This run uses the ASAP7 PDK with modified .lib files. The gates' delay, capacitance and power values were changed, so the results differ from those of the original ASAP7. The other PDK files (.lef, .gds, wire RC) are unchanged.

==> src/rtl/stack_peek_arb.sv <==
// Shares one stack2 instance between the J1B core and a debug host.
// A peek stalls the core, walks the pointer down to the entry, captures it and walks back.
module stack_peek_arb #(
  parameter int WIDTH = 32,
  parameter int PBITS = 5
) (
  input  logic             clk,
  input  logic             resetq,
  input  logic             cpu_we,
  input  logic [1:0]       cpu_delta,
  input  logic [WIDTH-1:0] cpu_wd,
  output logic             cpu_stall,
  output logic             stk_we,
  output logic [1:0]       stk_delta,
  output logic [WIDTH-1:0] stk_wd,
  input  logic [WIDTH-1:0] stk_rd,
  input  logic [PBITS-1:0] stk_depth,
  input  logic             dbg_req,
  input  logic [PBITS-1:0] dbg_idx,
  output logic             dbg_ack,
  output logic             dbg_err,
  output logic [WIDTH-1:0] dbg_data
);

  typedef enum logic [2:0] {IDLE, DOWN, CAPT, UP, DONE} state_t;

  localparam logic [PBITS-1:0] CNT_ONE = PBITS'(1);

  state_t           state, state_nx;
  logic [PBITS-1:0] cnt, cnt_nx;
  logic [PBITS-1:0] idx, idx_nx;
  logic             err, err_nx;
  logic [WIDTH-1:0] data_q, data_nx;

  always_ff @(posedge clk or negedge resetq) begin
    if (!resetq) begin
      state  <= IDLE;
      cnt    <= '0;
      idx    <= '0;
      err    <= 1'b0;
      data_q <= '0;
    end else begin
      state  <= state_nx;
      cnt    <= cnt_nx;
      idx    <= idx_nx;
      err    <= err_nx;
      data_q <= data_nx;
    end
  end

  // The core command is dropped (not queued) in every stalled cycle; the core re-issues it.
  always_comb begin
    state_nx  = state;
    cnt_nx    = cnt;
    idx_nx    = idx;
    err_nx    = err;
    data_nx   = data_q;
    cpu_stall = 1'b1;
    stk_we    = 1'b0;
    stk_delta = 2'b00;
    stk_wd    = '0;
    dbg_ack   = 1'b0;
    dbg_err   = 1'b0;

    unique case (state)
      IDLE: begin
        if (dbg_req) begin
          idx_nx = dbg_idx;
          cnt_nx = dbg_idx;
          err_nx = 1'b0;
          if (dbg_idx > stk_depth) begin
            err_nx   = 1'b1;
            data_nx  = '0;
            state_nx = DONE;
          end else if (dbg_idx == '0) begin
            state_nx = CAPT;
          end else begin
            state_nx = DOWN;
          end
        end else begin
          cpu_stall = 1'b0;
          stk_we    = cpu_we;
          stk_delta = cpu_delta;
          stk_wd    = cpu_wd;
        end
      end
      DOWN: begin
        stk_delta = 2'b11;
        cnt_nx    = cnt - CNT_ONE;
        if (cnt == CNT_ONE) state_nx = CAPT;
      end
      CAPT: begin
        data_nx  = stk_rd;
        cnt_nx   = idx;
        state_nx = (idx == '0) ? DONE : UP;
      end
      // Push without write only re-reads RAM, so the walk back leaves contents untouched.
      UP: begin
        stk_delta = 2'b01;
        cnt_nx    = cnt - CNT_ONE;
        if (cnt == CNT_ONE) state_nx = DONE;
      end
      DONE: begin
        dbg_ack  = 1'b1;
        dbg_err  = err;
        state_nx = IDLE;
      end
      default: state_nx = IDLE;
    endcase
  end

  assign dbg_data = data_q;

endmodule

==> config.mk <==
export PLATFORM = asap7
export DESIGN_NAME = stack_peek_arb
export DESIGN_NICKNAME = d
export VERILOG_FILES = /design/src/rtl/stack_peek_arb.sv
export SDC_FILE = /design/constraint.sdc
export NUM_CORES = 1
export LEC_CHECK = 0
export BC_NLDM_LIB_FILES = /design/modified/asap7sc7p5t_AO_RVT_FF_nldm_211120.lib /design/modified/asap7sc7p5t_INVBUF_RVT_FF_nldm_220122.lib /design/modified/asap7sc7p5t_OA_RVT_FF_nldm_211120.lib /design/modified/asap7sc7p5t_SIMPLE_RVT_FF_nldm_211120.lib /design/modified/asap7sc7p5t_SEQ_RVT_FF_nldm_220123.lib
export BUFFER_PORTS_ARGS = -buffer_cell BUFx2_ASAP7_75t_R
export CAP_MARGIN = 10
export CELL_PAD_IN_SITES_DETAIL_PLACEMENT = 1
export CELL_PAD_IN_SITES_GLOBAL_PLACEMENT = 1
export CORE_ASPECT_RATIO = 1.1
export CORE_MARGIN = 2
export CORE_UTILIZATION = 35
export CORNER = BC
export CTS_CLUSTER_SIZE = 14
export DETAILED_ROUTE_END_ITERATION = 8
export HOLD_SLACK_MARGIN = 10.0
export PLACE_DENSITY_LB_ADDON = 0.05
export SYNTH_ARGS = -nofsm -noshare
export SYNTH_HDL_FRONTEND = slang
export SYNTH_SLANG_ARGS = --single-unit
==> constraint.sdc <==
# times in ps, capacitances in fF
create_clock -name clk -period 580 [get_ports clk]
set_clock_uncertainty 20 [all_clocks]
set_input_delay 116 -clock clk [delete_from_list [all_inputs] [get_ports clk]]
set_output_delay 116 -clock clk [all_outputs]
set_load 1 [all_outputs]
==> asap7_excerpts/config.mk <==
# From asap7/config.mk (excerpt)
# A value set with ?= is a default, which the design's own settings replace.
export DONT_USE_CELLS          = *x1p*_ASAP7* *xp*_ASAP7*
export DONT_USE_CELLS          += SDF* ICG*
export MIN_ROUTING_LAYER       ?= M2
export MIN_CLK_ROUTING_LAYER   ?= M4
export MAX_ROUTING_LAYER       ?= M7
==> asap7_excerpts/tech.lef <==
# From asap7/lef/asap7_tech_1x_201209.lef (excerpt)
LAYER M2
  TYPE ROUTING ;
  DIRECTION HORIZONTAL ;
  WIDTH 0.018 ;
  PITCH 0.045 0.036 ;
END M2
LAYER M3
  TYPE ROUTING ;
  DIRECTION VERTICAL ;
  PITCH 0.036 ;
  WIDTH 0.018 ;
END M3
LAYER M4
  TYPE ROUTING ;
  DIRECTION HORIZONTAL ;
  PITCH 0.048 ;
  WIDTH 0.024 ;
END M4
LAYER M5
  TYPE ROUTING ;
  DIRECTION VERTICAL ;
  PITCH 0.048 ;
  WIDTH 0.024 ;
END M5
LAYER M6
  TYPE ROUTING ;
  DIRECTION HORIZONTAL ;
  PITCH 0.064 ;
  WIDTH 0.032 ;
END M6
LAYER M7
  TYPE ROUTING ;
  DIRECTION VERTICAL ;
  PITCH 0.064 ;
  WIDTH 0.032 ;
  TYPE ROUTING ;
  DIRECTION VERTICAL ;
END M7
# From asap7/lef/asap7sc7p5t_28_R_1x_220121a.lef (excerpt)
SITE asap7sc7p5t
  CLASS CORE ;
  SIZE 0.054 BY 0.270 ;
END asap7sc7p5t
==> asap7_excerpts/setRC.tcl <==
# From asap7/setRC.tcl (excerpt)
# kohm/um and fF/um, for estimates until the routed wires are extracted.
set_layer_rc -layer M2 -resistance 4.62311E-02 -capacitance 1.84542E-01
set_layer_rc -layer M3 -resistance 3.63251E-02 -capacitance 1.53955E-01
set_layer_rc -layer M4 -resistance 2.03083E-02 -capacitance 1.89434E-01
set_layer_rc -layer M5 -resistance 1.93005E-02 -capacitance 1.71593E-01
set_layer_rc -layer M6 -resistance 1.18619E-02 -capacitance 1.76146E-01
set_layer_rc -layer M7 -resistance 1.25311E-02 -capacitance 1.47030E-01
set_wire_rc -signal -resistance 3.23151E-02 -capacitance 1.73323E-01
set_wire_rc -clock -resistance 5.13971E-02 -capacitance 1.44549E-01
==> asap7_excerpts/modified/cells.lib <==
/* modified .lib: these are not the original PDK's values */
/* An excerpt, not the whole library; the values are the modified ones that the flow read. It holds,
   for a selection of cell families, the type with the most total area after synthesis (run 1). Some
   cells of the worst setup path after synthesis (run 1) are included. Delay tables are given for
   some arcs of that path, cut to the rows and columns near its slews and loads. Further tables are
   examples, with their first few index points only. Units and nominal conditions, the same in each
   file, are given once. Other cells, attributes and tables are omitted. */
/* /design/modified/asap7sc7p5t_AO_RVT_FF_nldm_211120.lib (modified) */
library (asap7sc7p5t_AO_RVT_FF_nldm_211120) {
  delay_model : table_lookup;
  capacitive_load_unit (1,ff);
  leakage_power_unit : "1pW";
  time_unit : "1ps";
  voltage_unit : "1V";
  input_threshold_pct_fall : 50;
  input_threshold_pct_rise : 50;
  nom_voltage : 0.77;
  output_threshold_pct_fall : 50;
  output_threshold_pct_rise : 50;
  slew_lower_threshold_pct_fall : 10;
  slew_lower_threshold_pct_rise : 10;
  slew_upper_threshold_pct_fall : 90;
  slew_upper_threshold_pct_rise : 90;
  lu_table_template (delay_template_7x7_x1) {
    variable_1 : input_net_transition;
    variable_2 : total_output_net_capacitance;
  }
  power_lut_template (power_template_7x7_x1) {
    variable_1 : input_transition_time;
    variable_2 : total_output_net_capacitance;
  }
  cell (AO31x2_ASAP7_75t_R) {
    area : 0.23328;
    leakage_power () {
      value : 130.394;
    }
    pin (Y) {
      direction : output;
      function : "(A1 * A2 * A3) + (B)";
      max_capacitance : 92.16;
      timing () {
        related_pin : "A1";
        timing_sense : positive_unate;
        timing_type : combinational;
        cell_rise (delay_template_7x7_x1) {
          index_1 ("5, 10, 20");
          index_2 ("1.44, 2.88");
          values ( \
            "16.2864, 18.9923", \
            "17.7671, 20.4736", \
            "20.3974, 23.1062" \
          );
        }
      }
      internal_power () {
        related_pin : "B";
        when : "(!A1 * !A2 * !A3)";
        rise_power (power_template_7x7_x1) {
          index_1 ("5, 10, 20");
          index_2 ("1.44, 2.88");
          values ( \
            "0.138579, 0.147032", \
            "0.12928, 0.136368", \
            "0.12249, 0.126766" \
          );
        }
      }
    }
    pin (A1) {
      direction : input;
      capacitance : 1.36027;
    }
    pin (A2) {
      direction : input;
      capacitance : 1.27344;
    }
    pin (A3) {
      direction : input;
      capacitance : 1.26236;
    }
    pin (B) {
      direction : input;
      capacitance : 1.09557;
    }
  }
}
/* /design/modified/asap7sc7p5t_INVBUF_RVT_FF_nldm_220122.lib (modified) */
library (asap7sc7p5t_INVBUF_RVT_FF_nldm_211120) {
  lu_table_template (delay_template_7x7_x1) {
    variable_1 : input_net_transition;
    variable_2 : total_output_net_capacitance;
  }
  cell (BUFx12f_ASAP7_75t_R) {
    area : 0.26244;
    pin (Y) {
      direction : output;
      function : "A";
      max_capacitance : 368.64;
      timing () {
        related_pin : "A";
        timing_sense : positive_unate;
        timing_type : combinational;
        cell_rise (delay_template_7x7_x1) {
          index_1 ("20, 40, 80");
          index_2 ("5.76, 11.52, 23.04");
          values ( \
            "23.8252, 26.6591, 31.5299", \
            "28.9743, 31.8553, 36.8082", \
            "35.6106, 38.645, 43.6672" \
          );
        }
      }
    }
    pin (A) {
      direction : input;
      capacitance : 2.88794;
    }
  }
  cell (BUFx2_ASAP7_75t_R) {
    area : 0.0729;
    leakage_power () {
      value : 75.6714;
    }
    pin (Y) {
      direction : output;
      function : "A";
      max_capacitance : 92.16;
    }
    pin (A) {
      direction : input;
      capacitance : 0.640517;
    }
  }
  cell (BUFx6f_ASAP7_75t_R) {
    area : 0.1458;
    pin (Y) {
      direction : output;
      function : "A";
      max_capacitance : 184.32;
      timing () {
        related_pin : "A";
        timing_sense : positive_unate;
        timing_type : combinational;
        cell_rise (delay_template_7x7_x1) {
          index_1 ("20, 40, 80");
          index_2 ("5.76, 11.52, 23.04");
          values ( \
            "25.6702, 30.0863, 38.2791", \
            "30.987, 35.5138, 43.7038", \
            "37.946, 42.624, 50.8268" \
          );
        }
      }
    }
    pin (A) {
      direction : input;
      capacitance : 1.47981;
    }
  }
  cell (INVx1_ASAP7_75t_R) {
    area : 0.04374;
    leakage_power () {
      value : 29.0284;
    }
    pin (Y) {
      direction : output;
      function : "!A";
      max_capacitance : 46.08;
      timing () {
        related_pin : "A";
        timing_sense : negative_unate;
        timing_type : combinational;
        cell_rise (delay_template_7x7_x1) {
          index_1 ("5, 10");
          index_2 ("0.72, 1.44, 2.88, 5.76");
          values ( \
            "7.51617, 10.3741, 15.9704, 27.0082", \
            "9.65508, 12.8077, 18.3788, 29.4742" \
          );
        }
      }
    }
    pin (A) {
      direction : input;
      capacitance : 0.724739;
    }
  }
}
/* /design/modified/asap7sc7p5t_OA_RVT_FF_nldm_211120.lib (modified) */
library (asap7sc7p5t_OA_RVT_FF_nldm_211120) {
  lu_table_template (delay_template_7x7_x1) {
    variable_1 : input_net_transition;
    variable_2 : total_output_net_capacitance;
  }
  cell (OA211x2_ASAP7_75t_R) {
    area : 0.11664;
    leakage_power () {
      value : 102.179;
    }
    pin (Y) {
      direction : output;
      function : "(A1 * B * C) + (A2 * B * C)";
      max_capacitance : 92.16;
      timing () {
        related_pin : "A1";
        timing_sense : positive_unate;
        timing_type : combinational;
        cell_rise (delay_template_7x7_x1) {
          index_1 ("5, 10, 20");
          index_2 ("1.44, 2.88, 5.76");
          values ( \
            "24.3923, 28.0268, 34.0296", \
            "26.1812, 29.695, 35.7267", \
            "29.6252, 33.2244, 39.2334" \
          );
        }
      }
    }
    pin (A1) {
      direction : input;
      capacitance : 0.476226;
    }
    pin (A2) {
      direction : input;
      capacitance : 0.501969;
    }
    pin (B) {
      direction : input;
      capacitance : 0.384575;
    }
    pin (C) {
      direction : input;
      capacitance : 0.39359;
    }
  }
}
/* /design/modified/asap7sc7p5t_SIMPLE_RVT_FF_nldm_211120.lib (modified) */
library (asap7sc7p5t_SIMPLE_RVT_FF_nldm_250407) {
  lu_table_template (delay_template_7x7) {
    variable_1 : input_net_transition;
    variable_2 : total_output_net_capacitance;
  }
  power_lut_template (power_template_7x7) {
    variable_1 : input_transition_time;
    variable_2 : total_output_net_capacitance;
  }
  cell (AND2x2_ASAP7_75t_R) {
    area : 0.08748;
    cell_leakage_power : 60.3171;
    leakage_power () {
      value : 60.3171;
    }
    pin (Y) {
      direction : output;
      function : "(A * B)";
      max_capacitance : 92.16;
      timing () {
        related_pin : "B";
        timing_sense : positive_unate;
        timing_type : combinational;
        cell_rise (delay_template_7x7) {
          index_1 ("10, 20");
          index_2 ("1.44, 2.88, 5.76");
          values ( \
            "32.495, 37.571, 46.364", \
            "37.9082, 42.9816, 51.8162" \
          );
        }
      }
      internal_power () {
        related_pin : "B";
        rise_power (power_template_7x7) {
          index_1 ("5, 10, 20");
          index_2 ("1.44, 2.88, 5.76");
          values ( \
            "0.542826, 0.560953, 0.5784", \
            "0.534617, 0.550462, 0.569675", \
            "0.524288, 0.534088, 0.554668" \
          );
        }
      }
    }
    pin (A) {
      direction : input;
      capacitance : 0.492008;
    }
    pin (B) {
      direction : input;
      capacitance : 0.502;
    }
  }
  cell (AND4x1_ASAP7_75t_R) {
    area : 0.10206;
    pin (Y) {
      direction : output;
      function : "(A * B * C * D)";
      max_capacitance : 46.08;
      timing () {
        related_pin : "D";
        timing_sense : positive_unate;
        timing_type : combinational;
        cell_rise (delay_template_7x7) {
          index_1 ("5, 10, 20");
          index_2 ("1.44, 2.88, 5.76");
          values ( \
            "49.5884, 59.4179, 76.4599", \
            "50.7947, 60.6117, 77.6603", \
            "52.9053, 62.7148, 79.7711" \
          );
        }
      }
    }
    pin (A) {
      direction : input;
      capacitance : 0.572103;
    }
    pin (B) {
      direction : input;
      capacitance : 0.534057;
    }
    pin (C) {
      direction : input;
      capacitance : 0.532537;
    }
    pin (D) {
      direction : input;
      capacitance : 0.548149;
    }
  }
  cell (NAND2x1_ASAP7_75t_R) {
    area : 0.08748;
    cell_leakage_power : 66.4507;
    leakage_power () {
      value : 66.4507;
    }
    pin (Y) {
      direction : output;
      function : "(!A) + (!B)";
      max_capacitance : 46.08;
      timing () {
        related_pin : "A";
        timing_sense : negative_unate;
        timing_type : combinational;
        cell_rise (delay_template_7x7) {
          index_1 ("5, 10, 20");
          index_2 ("0.72, 1.44, 2.88");
          values ( \
            "14.4242, 18.1484, 25.3877", \
            "17.4728, 21.2193, 28.5078", \
            "22.8674, 27.3251, 34.901" \
          );
        }
      }
    }
    pin (A) {
      direction : input;
      capacitance : 1.20846;
    }
    pin (B) {
      direction : input;
      capacitance : 1.21022;
    }
  }
  cell (NOR2x1_ASAP7_75t_R) {
    area : 0.08748;
    cell_leakage_power : 65.5982;
    leakage_power () {
      value : 65.5982;
    }
    pin (Y) {
      direction : output;
      function : "(!A * !B)";
      max_capacitance : 46.08;
      timing () {
        related_pin : "A";
        timing_sense : negative_unate;
        timing_type : combinational;
        cell_rise (delay_template_7x7) {
          index_1 ("5, 10");
          index_2 ("0.72, 1.44");
          values ( \
            "9.33562, 11.9348", \
            "11.0125, 13.6947" \
          );
        }
      }
    }
    pin (A) {
      direction : input;
      capacitance : 0.893341;
    }
    pin (B) {
      direction : input;
      capacitance : 0.905436;
    }
  }
  cell (OR3x1_ASAP7_75t_R) {
    area : 0.08748;
    cell_leakage_power : 56.0612;
    leakage_power () {
      value : 56.0612;
    }
    pin (Y) {
      direction : output;
      function : "(A) + (B) + (C)";
      max_capacitance : 46.08;
      timing () {
        related_pin : "A";
        timing_sense : positive_unate;
        timing_type : combinational;
        cell_rise (delay_template_7x7) {
          index_1 ("5, 10, 20");
          index_2 ("0.72, 1.44");
          values ( \
            "11.5832, 13.9967", \
            "13.215, 15.6315", \
            "15.4438, 17.8951" \
          );
        }
      }
    }
    pin (A) {
      direction : input;
      capacitance : 0.601399;
    }
    pin (B) {
      direction : input;
      capacitance : 0.564132;
    }
    pin (C) {
      direction : input;
      capacitance : 0.594567;
    }
  }
  cell (TIEHIx1_ASAP7_75t_R) {
    area : 0.04374;
    cell_leakage_power : 0.648635;
    leakage_power () {
      value : 0.648635;
    }
    pin (H) {
      direction : output;
      function : "1";
    }
  }
  cell (XOR2x2_ASAP7_75t_R) {
    area : 0.16038;
    cell_leakage_power : 219.231;
    leakage_power () {
      value : 219.231;
    }
    pin (Y) {
      direction : output;
      function : "(A * !B) + (!A * B)";
      max_capacitance : 92.16;
      timing () {
        related_pin : "A";
        timing_sense : non_unate;
        timing_type : combinational;
        cell_rise (delay_template_7x7) {
          index_1 ("5, 10, 20");
          index_2 ("1.44, 2.88, 5.76");
          values ( \
            "37.084, 41.2344, 48.2995", \
            "39.4396, 43.5966, 50.6603", \
            "43.5364, 47.6969, 54.765" \
          );
        }
      }
    }
    pin (A) {
      direction : input;
      capacitance : 1.01574;
    }
    pin (B) {
      direction : input;
      capacitance : 1.10337;
    }
  }
}
/* /design/modified/asap7sc7p5t_SEQ_RVT_FF_nldm_220123.lib (modified) */
library (asap7sc7p5t_SEQ_RVT_FF_nldm_220123) {
  lu_table_template (delay_template_7x7) {
    variable_1 : input_net_transition;
    variable_2 : total_output_net_capacitance;
  }
  power_lut_template (passive_power_template_7x1) {
    variable_1 : input_transition_time;
  }
  cell (DFFASRHQNx1_ASAP7_75t_R) {
    area : 0.37908;
    leakage_power () {
      value : 198.298;
    }
    pin (QN) {
      direction : output;
      function : "IQN";
      max_capacitance : 46.08;
      timing () {
        related_pin : "CLK";
        timing_sense : non_unate;
        timing_type : rising_edge;
        cell_rise (delay_template_7x7) {
          index_1 ("5, 10");
          index_2 ("0.72, 1.44, 2.88");
          values ( \
            "51.7215, 56.6661, 64.8276", \
            "53.8426, 58.8014, 66.9668" \
          );
        }
      }
    }
    pin (CLK) {
      direction : input;
      capacitance : 0.558499;
      internal_power () {
        when : "(!D * !RESETN * !SETN * !QN)";
        rise_power (passive_power_template_7x1) {
          index_1 ("5, 10");
          values ( \
            "0.197355, 0.194499" \
          );
        }
      }
    }
    pin (D) {
      direction : input;
      capacitance : 0.692006;
    }
    pin (RESETN) {
      direction : input;
      capacitance : 0.891229;
    }
    pin (SETN) {
      direction : input;
      capacitance : 1.29255;
    }
    ff (IQN,IQNN) {
      clear : "!SETN";
      clocked_on : "CLK";
      next_state : "!D";
      preset : "!RESETN";
    }
  }
}
# results with the modified .lib
---- The excerpt's cells in the synthesized netlist (run 1) ----
instances and area
  cell                           number  area of all instances (µm²)
  DFFASRHQNx1                    46      17.438
  AO31x2                         33      7.698
  AND2x2                         29      2.537
  INVx1                          50      2.187
  NOR2x1                         11      0.962
  BUFx2                          13      0.948
  OA211x2                        6       0.700
  NAND2x1                        6       0.525
  BUFx6f                         3       0.437
  AND4x1                         4       0.408
  OR3x1                          4       0.350
  BUFx12f                        1       0.262
  XOR2x2                         1       0.160
  TIEHIx1                        1       0.044
  types not in the excerpt (24)  100     11.985
  all cells                      308     46.641

---- Worst setup path after synthesis (run 1), arc by arc ----
No wires, ideal clock.
start of the path
  path kind ............................... in2out
  arrival at the input port ............... 116.0 ps
arcs
  cell     pins    edges         input slew (ps)  fanout  output load (fF)  cell delay (ps)  output arrival (ps)
  INVx1    A -> Y  fall -> rise  0.0              3       2.13              10.6             126.6
  AND4x1   D -> Y  rise -> rise  19.8             1       1.48              53.1             179.8
  BUFx6f   A -> Y  rise -> rise  31.8             9       13.78             34.9             214.7
  BUFx12f  A -> Y  rise -> rise  26.8             10      8.56              27.0             241.7
  AND2x2   B -> Y  rise -> rise  13.9             1       1.00              33.1             274.7
end of the path
  data arrival time ....................... 274.7 ps
  data required time ...................... 444.0 ps
  path slack .............................. 169.3 ps

# results with the modified .lib
==> metrics.md, run 1 <==
| Metric | Value |
|---|---|
| Post-synth top area cell | DFFASRHQNx1 |
| First-pass GRT wire length | roughly 2 mm |
| Slew HR | just over 20% |
| First-pass DRT Iterations | 2 |
| Die Ht | between 15 and 20 um |
| Fraction of layout cells with a size suffix above 1 | between 50% and 60% |
| Post-DP HPWL | approximately 1.1 mm |
| Area growth, synth to finish | 31.1% |
| Commonest register cell after synthesis | DFFASRHQNx1 |
| Worst hold margin | between 40 and 50 ps |
| DRC Markers | 0 |
| Top-area cell type share of the netlist area | between 30% and 40% |
| Fill cell count | roughly 910 |
| Worst-skew pair later-pin latency | 69 ps |
| Maximum vdd drop | around 2800 uV |
| F_max | about 1900 MHz |
| Count of cell types in the netlist | 38 |
| Synth Instances | 308 |
| Synth Warn # | 1 |
| Total power | 0.706 mW |
| Slew Limit Fails | 0 |
| Crit-path max FO | 36 |
| Die width | around 15 um |
| Die area | 242 um2 |
| Vias/cell | ~6.6 |
| Via Count | around 3800 |
| Cts-stage hold buffer count | 0 |
| Yosys reg bits | 46 |
| Setup bufs post-CTS | 0 |
| Final hold vios | 0 |
| Port Buf Inserts | 149 |
| M3 WL | 649 um |
| Top post-synthesis cells by count | INVx1, DFFASRHQNx1, AO31x2, AO32x1, AND2x2 |
| Antenna-violating nets left | 0 |
| Worst-path cell chain | AND4x2, BUFx3, AND2x2, BUFx2 |
| Final setup violating endpoints | 0 |
| Most frequent cell after synthesis | INVx1 |
| H-tree levels | 2 |
| Final wirelength | roughly 1.4 mm |
| Rows | between 40 and 50 |
| Fin crit share | between 90 and 100% |
| Status | completed |
| Ys async rst share | 100% |
| Total Neg Setup Slack | 0 ps |
| Post-Syn Area per Cell | about 0.15 um2 |
| Core area | ~130 um2 |
| Power Dens Cells | around 12000 nW/um2 |
| Leakage | about 25 nW |
| RSZ-0062 raised after global routing | no |
| Slowest-stage cell, CP | DFFASRHQNx1 |
| Mapped Area | roughly 47 um2 |
| GRT overflow | 0 |
| Clk slew on worst S/H paths | approximately 30 ps |
| Register area share after synthesis | a little under two fifths |
| CP Capture Type | output pin |
| Avg WL per Cell | ~2.3 um |
| Clk buf depth | 2 |
| M4 wire len | 89 um |
| Worst Slack Setup Final | approximately 52 ps |
| Req. time, crit path | 444 ps |
| Post_cts resized | 0 |
| I/O pin count | 150 |
| Slew @ Worst Pin | roughly 260 ps |
| Drt first-iter violations | 58 |
| Pin count of the biggest net entering global routing | between 40 and 50 |
| Worst hold path class | in -> reg |
| GR Util All Layers | between 6 and 7% |
| Worst path top cell family by delay | simple AND/OR/NAND/NOR gates |
| CTS sink count | 46 |
| Critical path type | reg -> out |
| CTS tree | done |
| WL M2 | 455 um |
| Root Buffer | BUFx4 |
| Nets | 570 |
| Worst path buffer plus inverter count | 2 |
| Routability cong. | about 0.55 |
| CP Launch Type | flop |
| Place WS | 86.0 ps |
| Starting Density | between 30% and 40% |
| Arrival time at the worst endpoint | approximately 390 ps |
| Antenna diodes | 0 |
| Fin crit period | 528 ps |
| Reported max-cap violation count | 0 |
| Cts bufs inserted | 5 |
| CP peak stage delay | between 90 and 100 ps |
| Vias in the first global route | between 3000 and 4000 |
| Area contributors post-synth | DFFASRHQNx1, AO31x2, AO32x1, AND2x2, INVx1 |
==> registers in the layout, summed over array words and instances, names as in the netlist <==
register	flops
dbg_data	32
cnt	5
idx	5
state	3
err	1
==> kinds of logic (layout without fill, tap and decap cells) <==
| family | count (synthesis) | count (layout) | synth area share [%] |
|---|---|---|---|
| AOI/OAI and AO/OA | 111 | 111 | 36.9 |
| xor gates and xnor gates | 1 | 1 | 0.344 |
| buffers and inverters | 76 | 214 | 10.1 |
| DFF | 46 | 46 | 37.4 |
| other | 1 | 46 | 0.0938 |
| and+or+nand+nor | 73 | 73 | 15.2 |
==> per-layer routing <==
| metal | vias up | global-route usage [%] | share of wire [%] |
|---|---|---|---|
| M1 | 1428 | - | - |
| M2 | 2034 | 12.9 | 34 |
| M3 | 230 | 13.1 | 48 |
| M4 | 122 | 1.85 | 6.6 |
| M5 | 0 | 4.60 | 12 |
| M6 | 0 | 0 | 0 |
| M7 | - | 0 | 0 |
==> final cells by class <==
class                      count  area [um2]  share of cell area, %
timing repair buffer         154        11.3                   18.5
tap                           88        2.57                   4.20
tie                           46        2.01                   3.29
sequential                    46        17.4                   28.5
multi-input combinational    185        24.5                   40.0
inverter                      52        2.39                   3.91
clock buffer                   8       0.991                   1.62
==> through the flow <==
stage	std cells	util, %	area, um2
global placement	571	46.4	60.2
finish	579	47.2	61.2
floorplan	353	-	48.6
CTS	579	47.2	61.2
detailed placement	571	46.4	60.2
global route	579	47.2	61.2
==> final timing paths <==
path | from | to | slack [ps] | cells after the start
min | dbg_idx[4] | idx[4]$_DFFE_PN0P_ | 45 | 2
max in group asynchronous | resetq | dbg_data[14]$_DFFE_PN0P_ | 422 | 1
min in group asynchronous | resetq | dbg_data[7]$_DFFE_PN0P_ | 63 | 1
max | state[0]$_DFFE_PN0P_ | stk_wd[28] | 52 | 4
max reg2reg | state[1]$_DFFE_PN0P_ | cnt[3]$_DFFE_PN0P_ | 200 | 6
min reg2reg | cnt[2]$_DFFE_PN0P_ | cnt[2]$_DFFE_PN0P_ | 47 | 1
==> cells in the final DEF, fill, tap and decap left out, types with 2 or more instances in the layout <==
| master | n |
|---|---|
| AND2x2 | 29 |
| AND2x4 | 8 |
| AND3x1 | 5 |
| AND4x1 | 3 |
| AND5x1 | 2 |
| AO21x1 | 11 |
| AO221x2 | 2 |
| AO22x1 | 5 |
| AO31x2 | 33 |
| AO32x1 | 33 |
| AOI21x1 | 2 |
| AOI22x1 | 3 |
| BUFx2 | 150 |
| BUFx3 | 5 |
| BUFx4 | 5 |
| DFFASRHQNx1 | 46 |
| INVx1 | 50 |
| NAND2x1 | 6 |
| NOR2x1 | 11 |
| OA211x2 | 6 |
| OA21x2 | 5 |
| OA22x2 | 2 |
| OA31x2 | 3 |
| OAI21x1 | 3 |
| OR3x1 | 4 |
| TIEHIx1 | 46 |
==> report_power, final <==
group	switching (mW)	total [mW]	internal [mW]
clock network	0.0422	0.0655	0.0233
registers	0.0348	0.163	0.128
logic	0.279	0.477	0.198
total	0.356	0.706	0.349
Power figures use the tool's default switching activity.
==> run 2, diff against run 1 <==
==> constraint.sdc (replaced) <==
# times in ps, capacitances in fF
create_clock -name clk -period 580 [get_ports clk]
set_clock_uncertainty 20 [all_clocks]
set_input_delay 58 -clock clk [delete_from_list [all_inputs] [get_ports clk]]
set_output_delay 58 -clock clk [all_outputs]
set_load 1 [all_outputs]
# results with the modified .lib
==> run 2 against run 1 <==
  * Combinational power rose by 2%
  * Hold slack got worse by 40 ps
  * Largest cell class unchanged
  * Total power rose by 0.29%
  * Utilization rose by 3.0 points
  * Non-clock buffer count rose by 56
  * Via count rose by 5.9%
  * Global-route usage rose by 0.23 points
  * Clock power fell by 12%
  * Maximum frequency rose by 3.5%
  * Cell count rose by 9.7%
==> metrics.md, run 2 (synthesis results as in run 1) <==
| Metric | Value |
|---|---|
| Routability cong. | 0.551 |
| I/O pin count | 150 |
| Leakage | 26.7 nW |
| Die area | approximately 240 um2 |
| Worst hold margin | 4.80 ps |
| Antenna diodes | 0 |
| Slew @ Worst Pin | around 260 ps |
| Die width | between 15 and 20 um |
| DP Cell Count | 570 |
| Port Buf Inserts | roughly 150 |
| Slew Limit Fails | 0 |
| Avg WL per Cell | roughly 2.2 um |
| Reported max-cap violation count | 0 |
| Internal power | between 0.3 and 0.4 mW |
| Final wirelength | about 1.4 mm |
| Cts bufs inserted | 5 |
| Clk slew on worst S/H paths | about 31 ps |
| Most frequent cells in the layout | BUFx2, INVx1, DFFASRHQNx1, TIEHIx1 |
| Root Buffer | BUFx4 |
| Sw Share | about half |
| H-tree levels | 2 |
| Post-DP HPWL | 1.06 mm |
| R2R setup slack | between 150 and 200 ps |
| Fin crit share | 87.9% |
| Register area | about 17 um2 |
| Total power | approximately 0.7 mW |
| Cts-stage hold buffer count | 47 |
| CTS sink count | 46 |
| Final setup violating endpoints | 0 |
| Arrival time at the worst endpoint | roughly 430 ps |
| Starting Density | a little over a third |
| Nets | approximately 630 |
| Worst hold path class | in -> async |
| Post_cts resized | 0 |
| Rows | 44 |
| Slew HR | between 10% and 20% |
| Clk buf depth | 2 |
| Most common cell after layout, fill and taps aside | BUFx2 |
| First-pass GRT wire length | approximately 2.1 mm |
| DRC Markers | 0 |
| Power Dens Cells | roughly 11000 nW/um2 |
| Worst-skew pair later-pin latency | roughly 70 ps |
| Critical path type | reg -> out |
| M4 wire len | between 80 and 90 um |
| F_max | around 2000 MHz |
| Fin cells | 635 |
| Core area | ~130 um2 |
| CP Capture Type | output pin |
| Fin util | ~50% |
| Flip-flop count of the largest register after layout | 32 |
| Vias in the first global route | 3972 |
| Maximum vdd drop | between 3000 and 4000 uV |
| Final hold vios | 0 |
| Drt first-iter violations | 74 |
| Via Count | approximately 4000 |
| Area growth, synth to finish | 39.4% |
| WL M2 | ~470 um |
| Fill cell count | 950 |
| Pin count of the biggest net entering global routing | 47 |
| Die Ht | between 15 and 20 um |
| Antenna-violating nets left | 0 |
| RSZ-0062 raised after global routing | no |
| Setup bufs post-CTS | 0 |
| Total Neg Setup Slack | 0 ps |
| Crit-path max FO | 36 |
| Req. time, crit path | about 500 ps |
| GR Util All Layers | slightly below 7% |
| GRT overflow | 0 |
| Status | completed |
| M3 WL | about 700 um |
| CP Launch Type | flop |
| Gate power share | between 60% and 70% |
| CTS tree | done |
| Sw Pwr | ~0.36 mW |
| Multi-input gate area | around 24 um2 |
| Vias/cell | around 6.4 |
| Fraction of layout cells with a size suffix above 1 | a little under three fifths |
| Clock power frac | slightly above 8% |
| First-pass DRT Iterations | 3 |
| Power share of the sequential group | a little under a quarter |
| Fin crit period | between 500 and 600 ps |
run 2: cell count changes in the layout (fill, tap and decap cells not counted), sizes merged:
cell,change
BUF,+55
INV,+1
run 2: area by class of cell:
type                    instances  share of cell area (%)
well taps                      88                    3.95
flip-flops and latches         46                    26.8
repair buffers                210                    23.7
multi-input cells             185                    37.6
inverters                      52                    3.68
clock buffers                   7                    1.01
tie cells                      46                    3.09
clock inverters                 1                   0.112
run 2: final timing paths:
path                                      start                      end  cells after the start
setup / recovery           state[0]$_DFFE_PN0P_               stk_wd[22]                      3
hold / removal                           resetq  dbg_data[8]$_DFFE_PN0P_                      1
setup reg to reg           state[0]$_DFFE_PN0P_       cnt[1]$_DFFE_PN0P_                      4
hold reg to reg              cnt[2]$_DFFE_PN0P_       cnt[2]$_DFFE_PN0P_                      1
max in group asynchronous                resetq  dbg_data[2]$_DFFE_PN0P_                      1
min in group clk                      stk_rd[4]  dbg_data[4]$_DFFE_PN0P_                      4
run 2: power by group through the flow:
stage,clock (mW),combinational [mW],sequential [mW]
final,0.0575,0.488,0.163
after global routing,0.0625,0.518,0.167
after CTS,0.0592,0.493,0.163
after detailed placement,0,0.486,0.165
after global placement,0,0.482,0.165
after floorplan,0,0.394,0.158
run 2: metrics by stage:
| step | area [um2] | worst slack (ps) |
|---|---|---|
| after floorplan | 48.6 | 270 |
| after global placement | 60.1 | 152 |
| after detailed placement | 60.1 | 149 |
| after CTS | 64.3 | 68.5 |
| after global routing | 65.0 | 54.2 |
| final | 65.0 | 70.0 |
run 2: critical path, stage by stage (launching register included):
cell and delay, ps:
DFFASRHQNx1 99, AND4x2 163, AND2x2 66, BUFx2 27
run 2: layer usage:
metal | track usage (%) | share of wire [%] | vias up
M4 | 2.02 | 6.1 | 116
M6 | 0 | 0 | 0
M5 | 4.31 | 11 | 0
M2 | 12.8 | 33 | 2153
M3 | 14.3 | 50 | 230
M7 | 0 | 0 | -
M1 | - | - | 1540
